### src/rtl/spi_rom_responder.sv
// SPI mode-0 read-only responder: accepts READ (0x03) plus a 24-bit address and
// streams bytes from a 1-clk-latency ROM with a one-byte prefetch.
//
// state  | meaning
// IDLE   | cs low, outputs quiet, waiting for cs
// CMD    | shifting in the 8-bit command
// ADDR   | shifting in the 24-bit address
// DATA   | streaming ROM bytes on miso, prefetching the next byte
// IGNORE | unsupported command, wait for cs to drop
module spi_rom_responder #(
  parameter int ADDR_W = 11
) (
  input  logic              clk,
  input  logic              reset,
  input  logic              spi_cs,
  input  logic              spi_sclk,
  input  logic              spi_mosi,
  output logic              spi_miso,
  output logic              rom_rd,
  output logic [ADDR_W-1:0] rom_addr,
  input  logic [7:0]        rom_data,
  output logic              busy,
  output logic              cmd_err
);

  typedef enum logic [2:0] {
    IDLE   = 3'd0,
    CMD    = 3'd1,
    ADDR   = 3'd2,
    DATA   = 3'd3,
    IGNORE = 3'd4
  } state_t;

  localparam logic [7:0] CMD_READ = 8'h03;

  state_t state, state_nxt;

  logic cs_s1, cs_s2;
  logic sclk_s1, sclk_s2, sclk_d;
  logic mosi_s1, mosi_s2;
  logic sclk_rise, sclk_fall;

  logic [4:0]        bit_cnt;
  logic [6:0]        cmd_sr;
  logic [ADDR_W-2:0] addr_sr;
  logic [6:0]        shift_sr;
  logic [7:0]        pf_byte;
  logic              rd_d;

  logic [7:0]        cmd_byte;
  logic [ADDR_W-1:0] addr_next;

  always_ff @(posedge clk or negedge reset) begin
    if (!reset) begin
      cs_s1   <= 1'b0;
      cs_s2   <= 1'b0;
      sclk_s1 <= 1'b0;
      sclk_s2 <= 1'b0;
      sclk_d  <= 1'b0;
      mosi_s1 <= 1'b0;
      mosi_s2 <= 1'b0;
    end else begin
      cs_s1   <= spi_cs;
      cs_s2   <= cs_s1;
      sclk_s1 <= spi_sclk;
      sclk_s2 <= sclk_s1;
      sclk_d  <= sclk_s2;
      mosi_s1 <= spi_mosi;
      mosi_s2 <= mosi_s1;
    end
  end

  assign sclk_rise = sclk_s2 & ~sclk_d;
  assign sclk_fall = ~sclk_s2 & sclk_d;

  // Complete command/address values including the bit arriving on this rise.
  assign cmd_byte  = {cmd_sr, mosi_s2};
  assign addr_next = {addr_sr, mosi_s2};

  assign busy = (state != IDLE);

  always_ff @(posedge clk or negedge reset) begin
    if (!reset) begin
      state <= IDLE;
    end else begin
      state <= state_nxt;
    end
  end

  always_comb begin
    state_nxt = state;
    case (state)
      IDLE: begin
        if (cs_s2) state_nxt = CMD;
      end
      CMD: begin
        if (!cs_s2) begin
          state_nxt = IDLE;
        end else if (sclk_rise && bit_cnt == 5'd7) begin
          state_nxt = (cmd_byte == CMD_READ) ? ADDR : IGNORE;
        end
      end
      ADDR: begin
        if (!cs_s2) begin
          state_nxt = IDLE;
        end else if (sclk_rise && bit_cnt == 5'd23) begin
          state_nxt = DATA;
        end
      end
      DATA, IGNORE: begin
        if (!cs_s2) state_nxt = IDLE;
      end
      default: state_nxt = IDLE;
    endcase
  end

  always_ff @(posedge clk or negedge reset) begin
    if (!reset) begin
      bit_cnt  <= 5'd0;
      cmd_sr   <= 7'd0;
      addr_sr  <= '0;
      shift_sr <= 7'd0;
      pf_byte  <= 8'd0;
      rd_d     <= 1'b0;
      spi_miso <= 1'b0;
      rom_rd   <= 1'b0;
      rom_addr <= '0;
      cmd_err  <= 1'b0;
    end else begin
      rom_rd  <= 1'b0;
      cmd_err <= 1'b0;
      rd_d    <= rom_rd;
      if (!cs_s2) begin
        // Abort: a read issued on the way out must not land in the prefetch slot.
        bit_cnt  <= 5'd0;
        cmd_sr   <= 7'd0;
        addr_sr  <= '0;
        shift_sr <= 7'd0;
        pf_byte  <= 8'd0;
        rd_d     <= 1'b0;
        spi_miso <= 1'b0;
      end else begin
        if (rd_d) pf_byte <= rom_data;
        case (state)
          IDLE: begin
            bit_cnt <= 5'd0;
          end
          CMD: begin
            if (sclk_rise) begin
              cmd_sr <= cmd_byte[6:0];
              if (bit_cnt == 5'd7) begin
                bit_cnt <= 5'd0;
                cmd_err <= (cmd_byte != CMD_READ);
              end else begin
                bit_cnt <= bit_cnt + 5'd1;
              end
            end
          end
          ADDR: begin
            if (sclk_rise) begin
              addr_sr <= addr_next[ADDR_W-2:0];
              if (bit_cnt == 5'd23) begin
                bit_cnt  <= 5'd0;
                rom_rd   <= 1'b1;
                rom_addr <= addr_next;
              end else begin
                bit_cnt <= bit_cnt + 5'd1;
              end
            end
          end
          DATA: begin
            // bit_cnt == 0 marks a byte boundary: load prefetch and fetch the next one.
            if (sclk_fall) begin
              if (bit_cnt == 5'd0) begin
                shift_sr <= pf_byte[6:0];
                spi_miso <= pf_byte[7];
                rom_addr <= rom_addr + ADDR_W'(1);
                rom_rd   <= 1'b1;
                bit_cnt  <= 5'd1;
              end else begin
                shift_sr <= {shift_sr[5:0], 1'b0};
                spi_miso <= shift_sr[6];
                bit_cnt  <= (bit_cnt == 5'd7) ? 5'd0 : bit_cnt + 5'd1;
              end
            end
          end
          IGNORE: begin
            spi_miso <= 1'b0;
          end
          default: begin
            bit_cnt <= 5'd0;
          end
        endcase
      end
    end
  end

endmodule

### config.mk
export PLATFORM = asap7
export DESIGN_NAME = spi_rom_responder
export DESIGN_NICKNAME = d
export VERILOG_FILES = /design/src/rtl/spi_rom_responder.sv
export SDC_FILE = /design/constraint.sdc
export NUM_CORES = 1
export LEC_CHECK = 0
export BUFFER_PORTS_ARGS = -buffer_cell BUFx2_ASAP7_75t_R
export CAP_MARGIN = 20
export CORE_ASPECT_RATIO = 0.9
export CORE_MARGIN = 1
export CORE_UTILIZATION = 38
export CORNER = TC
export CTS_CLUSTER_SIZE = 24
export DETAILED_ROUTE_END_ITERATION = 12
export SYNTH_ARGS = -nofsm -noshare
export SYNTH_HDL_FRONTEND = slang
export SYNTH_SLANG_ARGS = --single-unit
### constraint.sdc
# times in ps, capacitances in fF
create_clock -name clk -period 270 [get_ports clk]
set_input_delay 13.5 -clock clk [delete_from_list [all_inputs] [get_ports clk]]
set_output_delay 13.5 -clock clk [all_outputs]
set_load 1 [all_outputs]
* Word-level counts from Yosys, hierarchy flattened *
Cells that the tools add are included.

storage, ports and cells
  register bits after elaboration = 62
  output and inout bits = 15

cells by class
  $add $sub $neg = 2
  eq/ne operators = 27
  mux-type cells = 48
  bitwise operators = 4
  reductions and logical operators = 14

operators by type and width
  operator                                                         number
  7-bit 2-to-1 mux                                                 7
  11-bit 2-to-1 mux                                                4
  5-bit 2-to-1 mux                                                 7
  10-bit 2-to-1 mux                                                3
  11-bit one-hot mux with 2 select lines                           1
  3-bit 2-to-1 mux                                                 7
  5-bit one-hot mux with 4 select lines                            1
  8-bit 2-to-1 mux                                                 2
  3-bit != test, second input constant                             5
  2-bit != test, second input constant                             7
  1-bit 2-to-1 mux                                                 13
  2-bit by 1-bit != test with 1-bit output, second input constant  6
  3-bit one-hot mux with 4 select lines                            1
  11-bit by 1-bit adder with 11-bit output, second input constant  1
  8-bit by 2-bit == test with 1-bit output, second input constant  1
  8-bit by 2-bit != test with 1-bit output, second input constant  1
  2-bit AND reduction                                              4
  4-bit AND reduction                                              2
  3-bit by 2-bit == test with 1-bit output, second input constant  2
  6-bit AND reduction                                              1
  5-bit by 1-bit adder with 5-bit output, second input constant    1
  5-bit by 3-bit == test with 1-bit output, second input constant  1
  5-bit == test, second input constant                             1
  5-bit zero test                                                  1
  11 further kinds                                                 15

* Longest topological paths before layout *
Gate-level depths: netlist of run 1.

  word-level depth = 6
  depth in mapped cells = 7
  depth with buffers taken out = 5

* Least setup slack after synthesis of run 1 *
No wires, ideal clock.

  kind = reg2reg
  from = register bit_cnt[1]
  to = register rom_addr[10]
  data arrival time = 255.9 ps
  slack = -13.8 ps
  cell stages (with the launch flop) = 8
  path buffers = 2
  path through = DFFASRHQNx1 -> BUFx6f -> OR3x1 -> OR3x1 -> AO221x2 -> BUFx6f -> OR3x1 -> AOI22x1

between the ends
  cells in the longest elaborated chain, start to end = 3
  elaborated cells between the ends (all ways) = 5

RTL lines
  what                                                     RTL line  RTL
  start, declared                                          43        logic [4:0] bit_cnt;
  start signal, assigned                                   155       bit_cnt <= bit_cnt + 5'd1;
  start signal, assigned                                   167       bit_cnt <= bit_cnt + 5'd1;
  start signal, assigned                                   183       bit_cnt <= (bit_cnt == 5'd7) ? 5'd0 : bit_cnt + 5'd1;
  5-bit == test / 5-bit zero test (equally long branches)  162, 174
  2-bit != test (no source line)                           --
  6-bit AND reduction (no source line) *                   --
  end signal, assigned                                     165       rom_addr <= addr_next;
  end signal, assigned                                     177       rom_addr <= rom_addr + ADDR_W'(1);
  end, declared                                            20        output logic [ADDR_W-1:0] rom_addr,

Every way passes the cells marked *; elsewhere a longest branch is shown, timed or not.
A chain may end at the register's enable or synchronous reset.

* Final worst setup path of run 1 *
  from = register state[0]
  to = register rom_addr[0]

between the ends
  cells in the longest elaborated chain, start to end = 3
  elaborated cells between the ends (all ways) = 9

RTL lines
  what                                                                         RTL line  RTL
  start, declared                                                              36        state_t state, state_nxt;
  start signal, assigned                                                       86        state <= state_nxt;
  3-bit by 2-bit == test with 1-bit output                                     144       case (state)
  2-bit != test (no source line) / 2-bit nonzero test (equally long branches)  --
  6-bit AND reduction (no source line)                                         --

Several ways; a longest one is shown, not always the timed one.

==> qor.txt, run 1 <==
total wire length = 1010 um
fin util = 50.0%
M2 Usage GRT = 18.4%
placer congestion estimate = 0.549
most frequent cell after synthesis = DFFASRHQNx1
clk root buf = BUFx4
GR Util M4 = 2.46%
Clk Latency, worst-skew pair = 63 ps
Max clock buf depth = 2
Num CTS Buffers = 9
first-pass GRT wire length = 1660 um
initial cell density of the core = 38.5%
initial DRC count = 104
largest family of logic cells by synthesized area = compound AO/OA/AOI/OAI gates
MaxCap Viol Count = 0
FMAX = 3660 MHz
CTS sink cnt = 62
FF-to-FF Start = state[0]
Max FO, Critical Path = 7
Peak supply drop = 2.54 mV
fin crit period = 273 ps
Max-slew headroom = 66.9%
vias in the first global route = 3,413
simple logic cell fraction of the synthesized area = 21.8%
FF-to-FF setup slack = -3 ps
dpl cells = 551
via count of the routed design = 3,832
post-route non-filler standard cell count = 608
Final Max Tran Viols = 0
Arr. time, crit path = 319 ps
Cell Rows = 40
Worst setup EP type = flip-flop
Post-DP Area = 59.6 um2
compound-gate portion of the synthesized area = 22.8%
# port buffers = 27
all-layer global routing usage = 7.19%
GR Layer Usage M3 = 12.7%
Fillers = 687
WP data required = 315 ps
ys async rst share = 100%
Setup TNS = -3.84 ps
period utilization = 101%
Seq/Total Area, Yosys = 47.0%
Area Overhead vs Synth = 30.1%
Detailed Place HPWL = 714 um
PwrDens = 9670 nW/um2
WS Path Type = reg -> reg
Inserted Diodes = 0
largest net degree at the start of global routing = 23
Critical R2R Capture = rom_addr[0]
worst setup path startpoint = state[0]
failing checks = setup timing
Top Ports = 28
unrepaired setup endpoints after global routing = yes
Final Hold Vio Count = 0
Clk pin slew, worst setup/hold paths = 22 ps
ANT nets after route = 0
share of layout cells above drive strength 1 = 38.3%
Synth top cells by count = 62 x DFFASRHQNx1, 57 x INVx1, 36 x AO21x1
cell taking the most area after synthesis = DFFASRHQNx1
Post-synth top flop = DFFASRHQNx1
Synth Warn # = 1
CP startpoint kind = flip-flop
die area = 182 um2
outcome = finished, violations left
Post-Syn Area per Cell = 0.141 um2
Post-Syn Instances = 355
die width = 14.1 um
Nets = 536
xor/xnor cell area share of the yosys netlist = 0%
Tot Pwr = 0.629 mW
static leakage = 54.0 nW
largest cells by area after synthesis = DFFASRHQNx1 47%, AO21x1 6.3%, INVx1 5.0%, OA211x2 4.7%, AND2x2 3.8%
design area = 65.1 um2
slew of the pin with the lowest slew margin = 106 ps
drt pass-1 iters = 3
wire length per cell = 1.66 um
Yosys cell types = 35
final worst slack = -3.16 ps
wl on M2 = 446 um
Reg2Reg Depth = 6
Worst Clk Skew = 4.17 ps
Synth top area share = 47.0%
Avg Vias per Cell = 6.30
grt ovf = 0
DRC Markers = 0
routed length on M3 = 461 um
post-synthesis adder-cell area fraction = 0%
# setup viols final = 2
gr busiest metal = M2
CTS tree = built
# H-tree levels = 3
Die H = 12.9 um
CORE AREA = 130 um2
Netlist Area Pre-Place = 50.0 um2
Worst Setup EP = rom_addr[0]
hold crit path type = in -> reg
post-synthesis register bit count = 62
routed length on M4 = 77 um
## worst max-delay path, cell delays in order, from the launching register on
cell and delay (ps):
DFFASRHQNx1 75, BUFx3 35, OR3x1 33, AO221x2 49, BUFx3 26, AOI211x1 12, OA21x2 24
## stage by stage
| step | hold WS (ps) | worst slack [ps] |
|---|---|---|
| floorplan | -7.66 | -13.8 |
| global placement | 18.9 | -3.65 |
| detailed placement | 19.0 | -7.93 |
| CTS | 0.0328 | -2.62 |
| global route | 8.48 | -10.6 |
| finish | 12.2 | -3.16 |
## metal layers
metal,vias to the layer above,share of wire (%)
M2,2129,44
M4,24,7.6
M3,179,46
M7,-,0
M1,1500,-
M6,0,0
M5,0,2.2
## where the power goes
part           total, mW  internal, mW  switching, mW
clock              0.214         0.109          0.105
combinational      0.227         0.112          0.115
sequential         0.188         0.177         0.0105
total              0.629         0.398          0.231
## sequential cells by signal (all words and copies together) (netlist names), 3 cells and up
name	flops
cmd_sr	7
bit_cnt	5
pf_byte	8
rom_addr	11
shift_sr	7
state	3
addr_sr	10
## repair_timing
item / CTS / global route
setup buffers: 4 / 4
setup endpoints to repair: 24 / 28
hold endpoints to repair: 33 / 16
hold buffers: 27 / 5
gates resized for setup: 2 / 7
cloned: 1 / 0
pin swaps: 6 / 18
## layout by cell type, fill, tap and decap left out, types with 2 or more instances in the layout
cell         instances
OA211x2             20
AOI21x1              2
AND4x1               5
AO22x1               3
BUFx2               59
DFFASRHQNx1         62
INVx3                2
BUFx3               48
AO221x1              2
BUFx6f               6
AND2x2              21
OR4x1                5
TIEHIx1             62
BUFx10               2
OAI21x1              3
AOI22x1              5
NAND2x1             21
AO21x1              36
INVx1               57
OR3x1               21
OR2x2                8
AO22x2               5
AO32x1              10
OA21x2               7
AND3x1              14
BUFx4                9
INVx4                2
NOR2x2               3
NOR2x1              10
AOI211x1             5
## final cells by class
class | count | area, um2 | area share (%)
timing repair buffer | 114 | 9.49 | 14.6
tap | 80 | 2.33 | 3.58
sequential | 62 | 23.5 | 36.1
tie | 62 | 2.71 | 4.17
inverter | 57 | 2.49 | 3.83
clock buffer | 12 | 1.50 | 2.31
multi-input combinational | 217 | 22.7 | 34.9
clock inverter | 4 | 0.321 | 0.493
## how the worst min path moves through the flow
stage / to / startpoint / depth (start not counted)
final: pf_byte[3] / rom_data[3] / 4
after global routing: pf_byte[3] / rom_data[3] / 4
after CTS: pf_byte[2] / rom_data[2] / 4
after detailed placement: cs_s1 / spi_cs / 1
after global placement: cs_s1 / spi_cs / 1
after floorplan: addr_sr[0] / reset / 0
## kinds of logic (layout without fill, tap and decap cells)
group           after synthesis  count (layout)
other cells                   1              62
compound gates              100             101
buf+inv                      76             187
simple gates                116             116
flops                        62              62
Power figures use the tool's default switching activity.
==> run 2: changes to the inputs <==
- CORE_UTILIZATION: 38 -> 55
- PLACE_DENSITY: unset -> 0.79
==> run 2 against run 1 <==
- the flow now finishes without violations
- clock-buffer cell count is 1 lower
- maximum frequency is 1.9% higher
- core utilization is 23 points higher
- design area is 0.58% lower
- sequential share of layout area is 0.21 points higher
- non-clock buffer count is 2 higher
- via count is 4.2% higher
- flip-flop and latch count stayed put
- routed wire length is 2.7% higher
- critical path depth is 1 lower
- critical endpoint is now rom_addr[10]
- highest routed layer unchanged
==> qor.txt, run 2 (same netlist as run 1, synthesis figures left out) <==
Tot Pwr = 0.599 mW (-4.9%)
CP startpoint kind = flip-flop
Cell Rows = 33 (-18%)
Peak supply drop = 3.21 mV (+26%)
Fillers = 480 (-30%)
Max-slew headroom = 67.8% (+0.82 points)
fin util = 72.7% (+23 points)
vias in the first global route = 3,602 (+5.5%)
internal cell power = 0.359 mW (-9.9%)
Max FO, Critical Path = 4 (-3)
CTS sink cnt = 62 (unchanged)
Worst setup EP type = flip-flop
post-route non-filler standard cell count = 596 (-2.0%)
max reg flops = 11 (unchanged)
Setup TNS = 0 ps (+3.84 ps)
Inserted Diodes = 0 (unchanged)
FMAX = 3730 MHz (+1.9%)
Top Ports = 28 (unchanged)
CORE AREA = 89.0 um2 (-32%)
initial cell density of the core = 56.2% (+18 points)
Register Area = 23.5 um2 (unchanged)
design area = 64.7 um2 (-0.58%)
crit path cell chain = OR4x1, OR5x1, OA21x2, OR3x1, AOI22x1
WS Path Type = reg -> reg
Detailed Place HPWL = 714 um (about the same)
all-layer global routing usage = 9.61% (+2.4 points)
Die H = 11.0 um (-14%)
static leakage = 53.5 nW (-0.88%)
Final Max Tran Viols = 0 (unchanged)
DRC Markers = 0 (unchanged)
CP max-delay cell = DFFASRHQNx1
# port buffers = 27 (unchanged)
PwrDens = 9250 nW/um2 (-4.3%)
Max clock buf depth = 2 (unchanged)
clk root buf = BUFx2
Area Overhead vs Synth = 29.3%
ANT nets after route = 0 (unchanged)
most frequent cells in the layout = 69 x BUFx2, 62 x DFFASRHQNx1, 62 x TIEHIx1, 57 x INVx1, 51 x BUFx3
Critical Path Max Stage Delay = 67 ps (-8 ps)
sequential power share = 31.1% (+1.3 points)
period utilization = 99.3% (-1.9 points)
via count of the routed design = 3,992 (+4.2%)
Psw = 0.239 mW (+3.8%)
clock share of power = 27.9% (-6.2 points)
outcome = finished, final reports clean
unrepaired setup endpoints after global routing = yes
drt pass-1 iters = 4 (+1)
commonest non-fill, non-tap cell in the layout = BUFx2
fin crit period = 268 ps (-5.02 ps)
hold crit path type = in -> async
Clk pin slew, worst setup/hold paths = 36 ps (+13 ps)
placer congestion estimate = 0.614 (+12%)
Arr. time, crit path = 313 ps (-6 ps)
Final Hold Vio Count = 0 (unchanged)
dpl cells = 536 (-2.7%)
first-pass GRT wire length = 1680 um (+0.78%)
wire length per cell = 1.73 um (+4.7%)
CTS tree = built
Post-DP Area = 59.0 um2 (-1.0%)
Top Registers = rom_addr (11), addr_sr (10), pf_byte (8)
Largest Register = rom_addr
# H-tree levels = 3 (unchanged)
share of layout cells above drive strength 1 = 39.4% (+1.2 points)
FF-to-FF Start = rom_addr[3]
MaxCap Viol Count = 0 (unchanged)
WP data required = 315 ps (about the same)
Worst Clk Skew = 6.41 ps (+2.24 ps)
slew of the pin with the lowest slew margin = 103 ps (-2.63 ps)
switching share of power = 40.0% (+3.3 points)
# setup viols final = 0 (-2)
largest net degree at the start of global routing = 43 (+87%)
Clk Latency, worst-skew pair = 64 ps (about the same)
combinational share of power = 41.1% (+5.0 points)
Nets = 538 (+0.37%)
Num CTS Buffers = 9 (unchanged)
Avg Vias per Cell = 6.70 (+6.3%)
die area = 133 um2 (-27%)
total wire length = 1030 um (+2.7%)
initial DRC count = 102 (-1.9%)
worst setup path startpoint = rom_addr[3]
grt ovf = 0 (unchanged)
Multi-input gate area = 23.1 um2 (+1.8%)
die width = 12.1 um (-14%)
[run 2: changes by cell type in the layout (fill, tap and decap cells not counted), moves of 3 or more]
cell     before  now
NAND2x2       1    5
BUFx4         9    0
BUFx2        59   69
BUFx3        48   51
NAND2x1      21   17
[run 2: what timing repair did]
| item | in CTS | in global routing |
|---|---|---|
| endpoints found under the hold margin | 31 | 0 |
| setup buffers | 2 | 10 |
| gates cloned | 1 | 0 |
| hold buffers | 32 | 0 |
| pin swaps | 3 | 18 |
| resized for setup | 4 | 11 |
| endpoints found under the setup margin | 26 | 24 |
[run 2: per-stage QoR]
step	setup WS (ps)	hold slack [ps]
2_1_floorplan	-13.8	-7.66
3_5_place_dp	-2.07	19.0
5_1_grt	-7.11	5.03
3_3_place_gp	3.14	18.9
4_1_cts	0.558	7.18
6_report	1.86	7.43
[run 2: final cells by class]
cell class                      count  share of cell area (%)
Inverter                           57                    3.85
Tap cell                           66                    2.97
Clock buffer                       11                    1.44
Clock inverter                      5                   0.608
Sequential cell                    62                    36.3
Timing Repair Buffer              116                    14.8
Multi-Input combinational cell    217                    35.8
Tie cell                           62                    4.19
[run 2: routing by layer]
layer  wire length, um  track usage [%]  vias to the layer above
M7                   0                0                        -
M6                   0                0                        0
M5                  25             2.84                        0
M4                 100             2.10                       29
M3                 517             19.1                      266
M2                 390             23.1                     2193
M1                   -                -                     1504
[run 2: critical path, delay by kind of cell (launching register included)]
kind               cells  cell delay, ps
AOI/OAI and AO/OA      2              43
and+or+nand+nor        3             140
DFF                    1              67
[run 2: power groups by stage]
stage	Clock, mW	Sequential (mW)	Combinational, mW
floorplan	0	0.191	0.155
global placement	0	0.191	0.212
finish	0.167	0.186	0.246
global route	0.178	0.186	0.256
CTS	0.167	0.186	0.227
detailed placement	0	0.192	0.214
[run 2: final timing paths]
check                                    end  slack (ps)  cells past startpoint
worst max-delay path            rom_addr[10]           2                      5
worst min-delay path              bit_cnt[1]           7                      5
worst max register to register  rom_addr[10]           2                      5
worst min register to register         cs_s2          45                      1
max in group asynchronous         addr_sr[7]         216                      5
min in group clk                  pf_byte[3]          10                      4
==> run 3: changes to the inputs <==
- CORE_UTILIZATION: 55 -> 35
- PLACE_DENSITY: 0.79 -> unset
==> run 3 against run 2 <==
- design area shrank 0.70%
- power grew 1.9%
- non-clock buffer count shrank 7
- worst hold slack lost 3.5 ps
- global-route usage shrank 3.2 points
- sequential share of layout area grew 0.26 points
- critical path depth grew 1
- first-iteration DRC count shrank 23%
- routed wire length shrank 3.6%
- clock-buffer cell count grew 2
- clock power grew 8%
- clock skew shrank 2.3 ps
==> qor.txt, run 3 (same netlist as run 1, synthesis figures left out) <==
GR Layer Usage M3 = 11.3% (-7.8 points)
first-pass GRT wire length = 1600 um (-4.4%)
Area Overhead vs Synth = 28.4%
Detailed Place HPWL = 712 um (-0.18%)
Nets = 530 (-1.5%)
WS Path Type = reg -> reg
# setup viols final = 0 (unchanged)
hold crit path type = in -> reg
placer congestion estimate = 0.582 (-5.2%)
initial DRC count = 79 (-23%)
ANT nets after route = 0 (unchanged)
sequential power share = 30.8% (-0.3 points)
Largest Register = rom_addr
post-route non-filler standard cell count = 602 (+1.0%)
Max clock buf depth = 2 (unchanged)
most frequent cells in the layout = 62 x DFFASRHQNx1, 62 x TIEHIx1, 58 x BUFx2, 57 x INVx1, 48 x BUFx3
Reg2Reg Depth = 6 (+1)
internal cell power = 0.390 mW (+8.5%)
Worst Clk Skew = 4.13 ps (-2.29 ps)
Min-Delay Path Depth = 4
static leakage = 52.6 nW (-1.6%)
CTS sink cnt = 62 (unchanged)
combinational share of power = 39.7% (-1.4 points)
CORE AREA = 139 um2 (+56%)
PwrDens = 9490 nW/um2 (+2.6%)
clock share of power = 29.5% (+1.6 points)
WP data required = 313 ps (-2 ps)
Psw = 0.220 mW (-8.0%)
initial cell density of the core = 36.1% (-20 points)
unrepaired setup endpoints after global routing = yes
Inserted Diodes = 0 (unchanged)
Max-slew headroom = 61.7% (-6.0 points)
Avg Vias per Cell = 6.26 (-6.5%)
DRC Markers = 0 (unchanged)
dpl cells = 553 (+3.2%)
Critical Path Max Stage Delay = 64 ps (-3 ps)
max reg flops = 11 (unchanged)
via count of the routed design = 3,769 (-5.6%)
vias in the first global route = 3,408 (-5.4%)
Arr. time, crit path = 312 ps (about the same)
clk root buf = BUFx4
Top Ports = 28 (unchanged)
crit path cell chain = OR3x1, OR3x1, AO221x2, BUFx6f, OR3x1, AOI22x1
Die H = 13.3 um (+21%)
CP startpoint kind = flip-flop
Cell Rows = 41 (+24%)
Clk Latency, worst-skew pair = 63 ps (about the same)
Final Hold Vio Count = 0 (unchanged)
Peak supply drop = 2.66 mV (-17%)
outcome = finished, final reports clean
total wire length = 997 um (-3.6%)
# port buffers = 27 (unchanged)
period utilization = 99.8% (+0.48 points)
Worst setup EP type = flip-flop
FMAX = 3710 MHz (-0.48%)
Max FO, Critical Path = 9 (+5)
gr busiest metal = M2
share of layout cells above drive strength 1 = 37.5% (-1.9 points)
Num CTS Buffers = 9 (unchanged)
MaxCap Viol Count = 0 (unchanged)
Final Max Tran Viols = 0 (unchanged)
wire length per cell = 1.66 um (-4.5%)
die area = 195 um2 (+46%)
Most common cell on crit path = OR3x1
CP max-delay cell = DFFASRHQNx1
drt pass-1 iters = 4 (unchanged)
largest net degree at the start of global routing = 36 (-16%)
die width = 14.6 um (+21%)
Fillers = 740 (+54%)
# H-tree levels = 3 (unchanged)
CTS tree = built
grt ovf = 0 (unchanged)
Clk pin slew, worst setup/hold paths = 19 ps (-17 ps)
slew of the pin with the lowest slew margin = 122 ps (+19.3 ps)
switching share of power = 36.1% (-3.9 points)
Tot Pwr = 0.610 mW (+1.9%)
GR Util M4 = 2.17% (+0.077 points)
M2 Usage GRT = 15.8% (-7.3 points)
Top Registers = rom_addr (11), addr_sr (10), pf_byte (8)
all-layer global routing usage = 6.41% (-3.2 points)
fin crit period = 269 ps (+1.29 ps)
run 3: cell count changes in the layout (fill, tap and decap cells not counted), sizes merged:
cell | previous run | this run
INV | 62 | 58
AO221 | 3 | 2
BUF | 127 | 122
run 3: through the flow:
step                      setup slack, ps  TNS [ps]  instance area, um2  hold WS, ps  util, %
after floorplan                     -13.8     -82.5                52.7        -7.66        -
after global placement             -0.191    -0.191                59.8         18.9     43.1
after detailed placement            -4.89     -8.71                59.8         19.0     43.1
after CTS                           -1.46     -1.46                63.1         1.80     45.5
after global routing                -4.96     -25.9                64.3        0.530     46.3
final                               0.571         0                64.3         3.89     46.3
run 3: routing by layer:
metal | wire [um] | part of all wire (%) | vias to the layer above
M3 | 460 | 46 | 163
M7 | 0 | 0 | -
M5 | 32 | 3.2 | 0
M6 | 0 | 0 | 0
M1 | - | - | 1481
M4 | 69 | 6.9 | 26
M2 | 434 | 44 | 2099
run 3: path summary, 6_finish.rpt:
path	from	to	slack (ps)
hold / removal	rom_data[6]	pf_byte[6]	4
min in group asynchronous	reset	sclk_s2	13
setup reg to reg	bit_cnt[1]	rom_addr[2]	0.6
hold reg to reg	cs_s1	cs_s2	44
setup / recovery	bit_cnt[1]	rom_addr[2]	0.6
max in group asynchronous	reset	rom_addr[1]	202
run 3: power by group through the flow:
stage | sequential (mW) | combinational [mW] | clock [mW]
final | 0.188 | 0.242 | 0.180
after CTS | 0.188 | 0.217 | 0.184
after global placement | 0.193 | 0.210 | 0
after floorplan | 0.191 | 0.155 | 0
after detailed placement | 0.193 | 0.210 | 0
after global routing | 0.189 | 0.253 | 0.193
run 3: worst max-delay path: cells and delay by family, from the launching register on:
kind | cells | cell delay, ps
simple gates | 3 | 101
compound gates | 2 | 59
flops | 1 | 64
buf+inv | 1 | 25
run 3: repair_timing:
item,CTS,global route
setup buffers,1,6
hold endpoints to repair,38,3
hold buffers,25,3
setup endpoints to repair,2,13
pin swaps,2,8
gates resized for setup,1,7
run 3: area by class of cell:
type | instances | area (um2) | share of cell area [%]
Inverter | 57 | 2.49 | 3.88
Tap cell | 82 | 2.39 | 3.72
Clock buffer | 13 | 1.34 | 2.09
Timing Repair Buffer | 109 | 9.14 | 14.2
Sequential cell | 62 | 23.5 | 36.6
Clock inverter | 1 | 0.0729 | 0.113
Tie cell | 62 | 2.71 | 4.22
Multi-Input combinational cell | 216 | 22.6 | 35.2
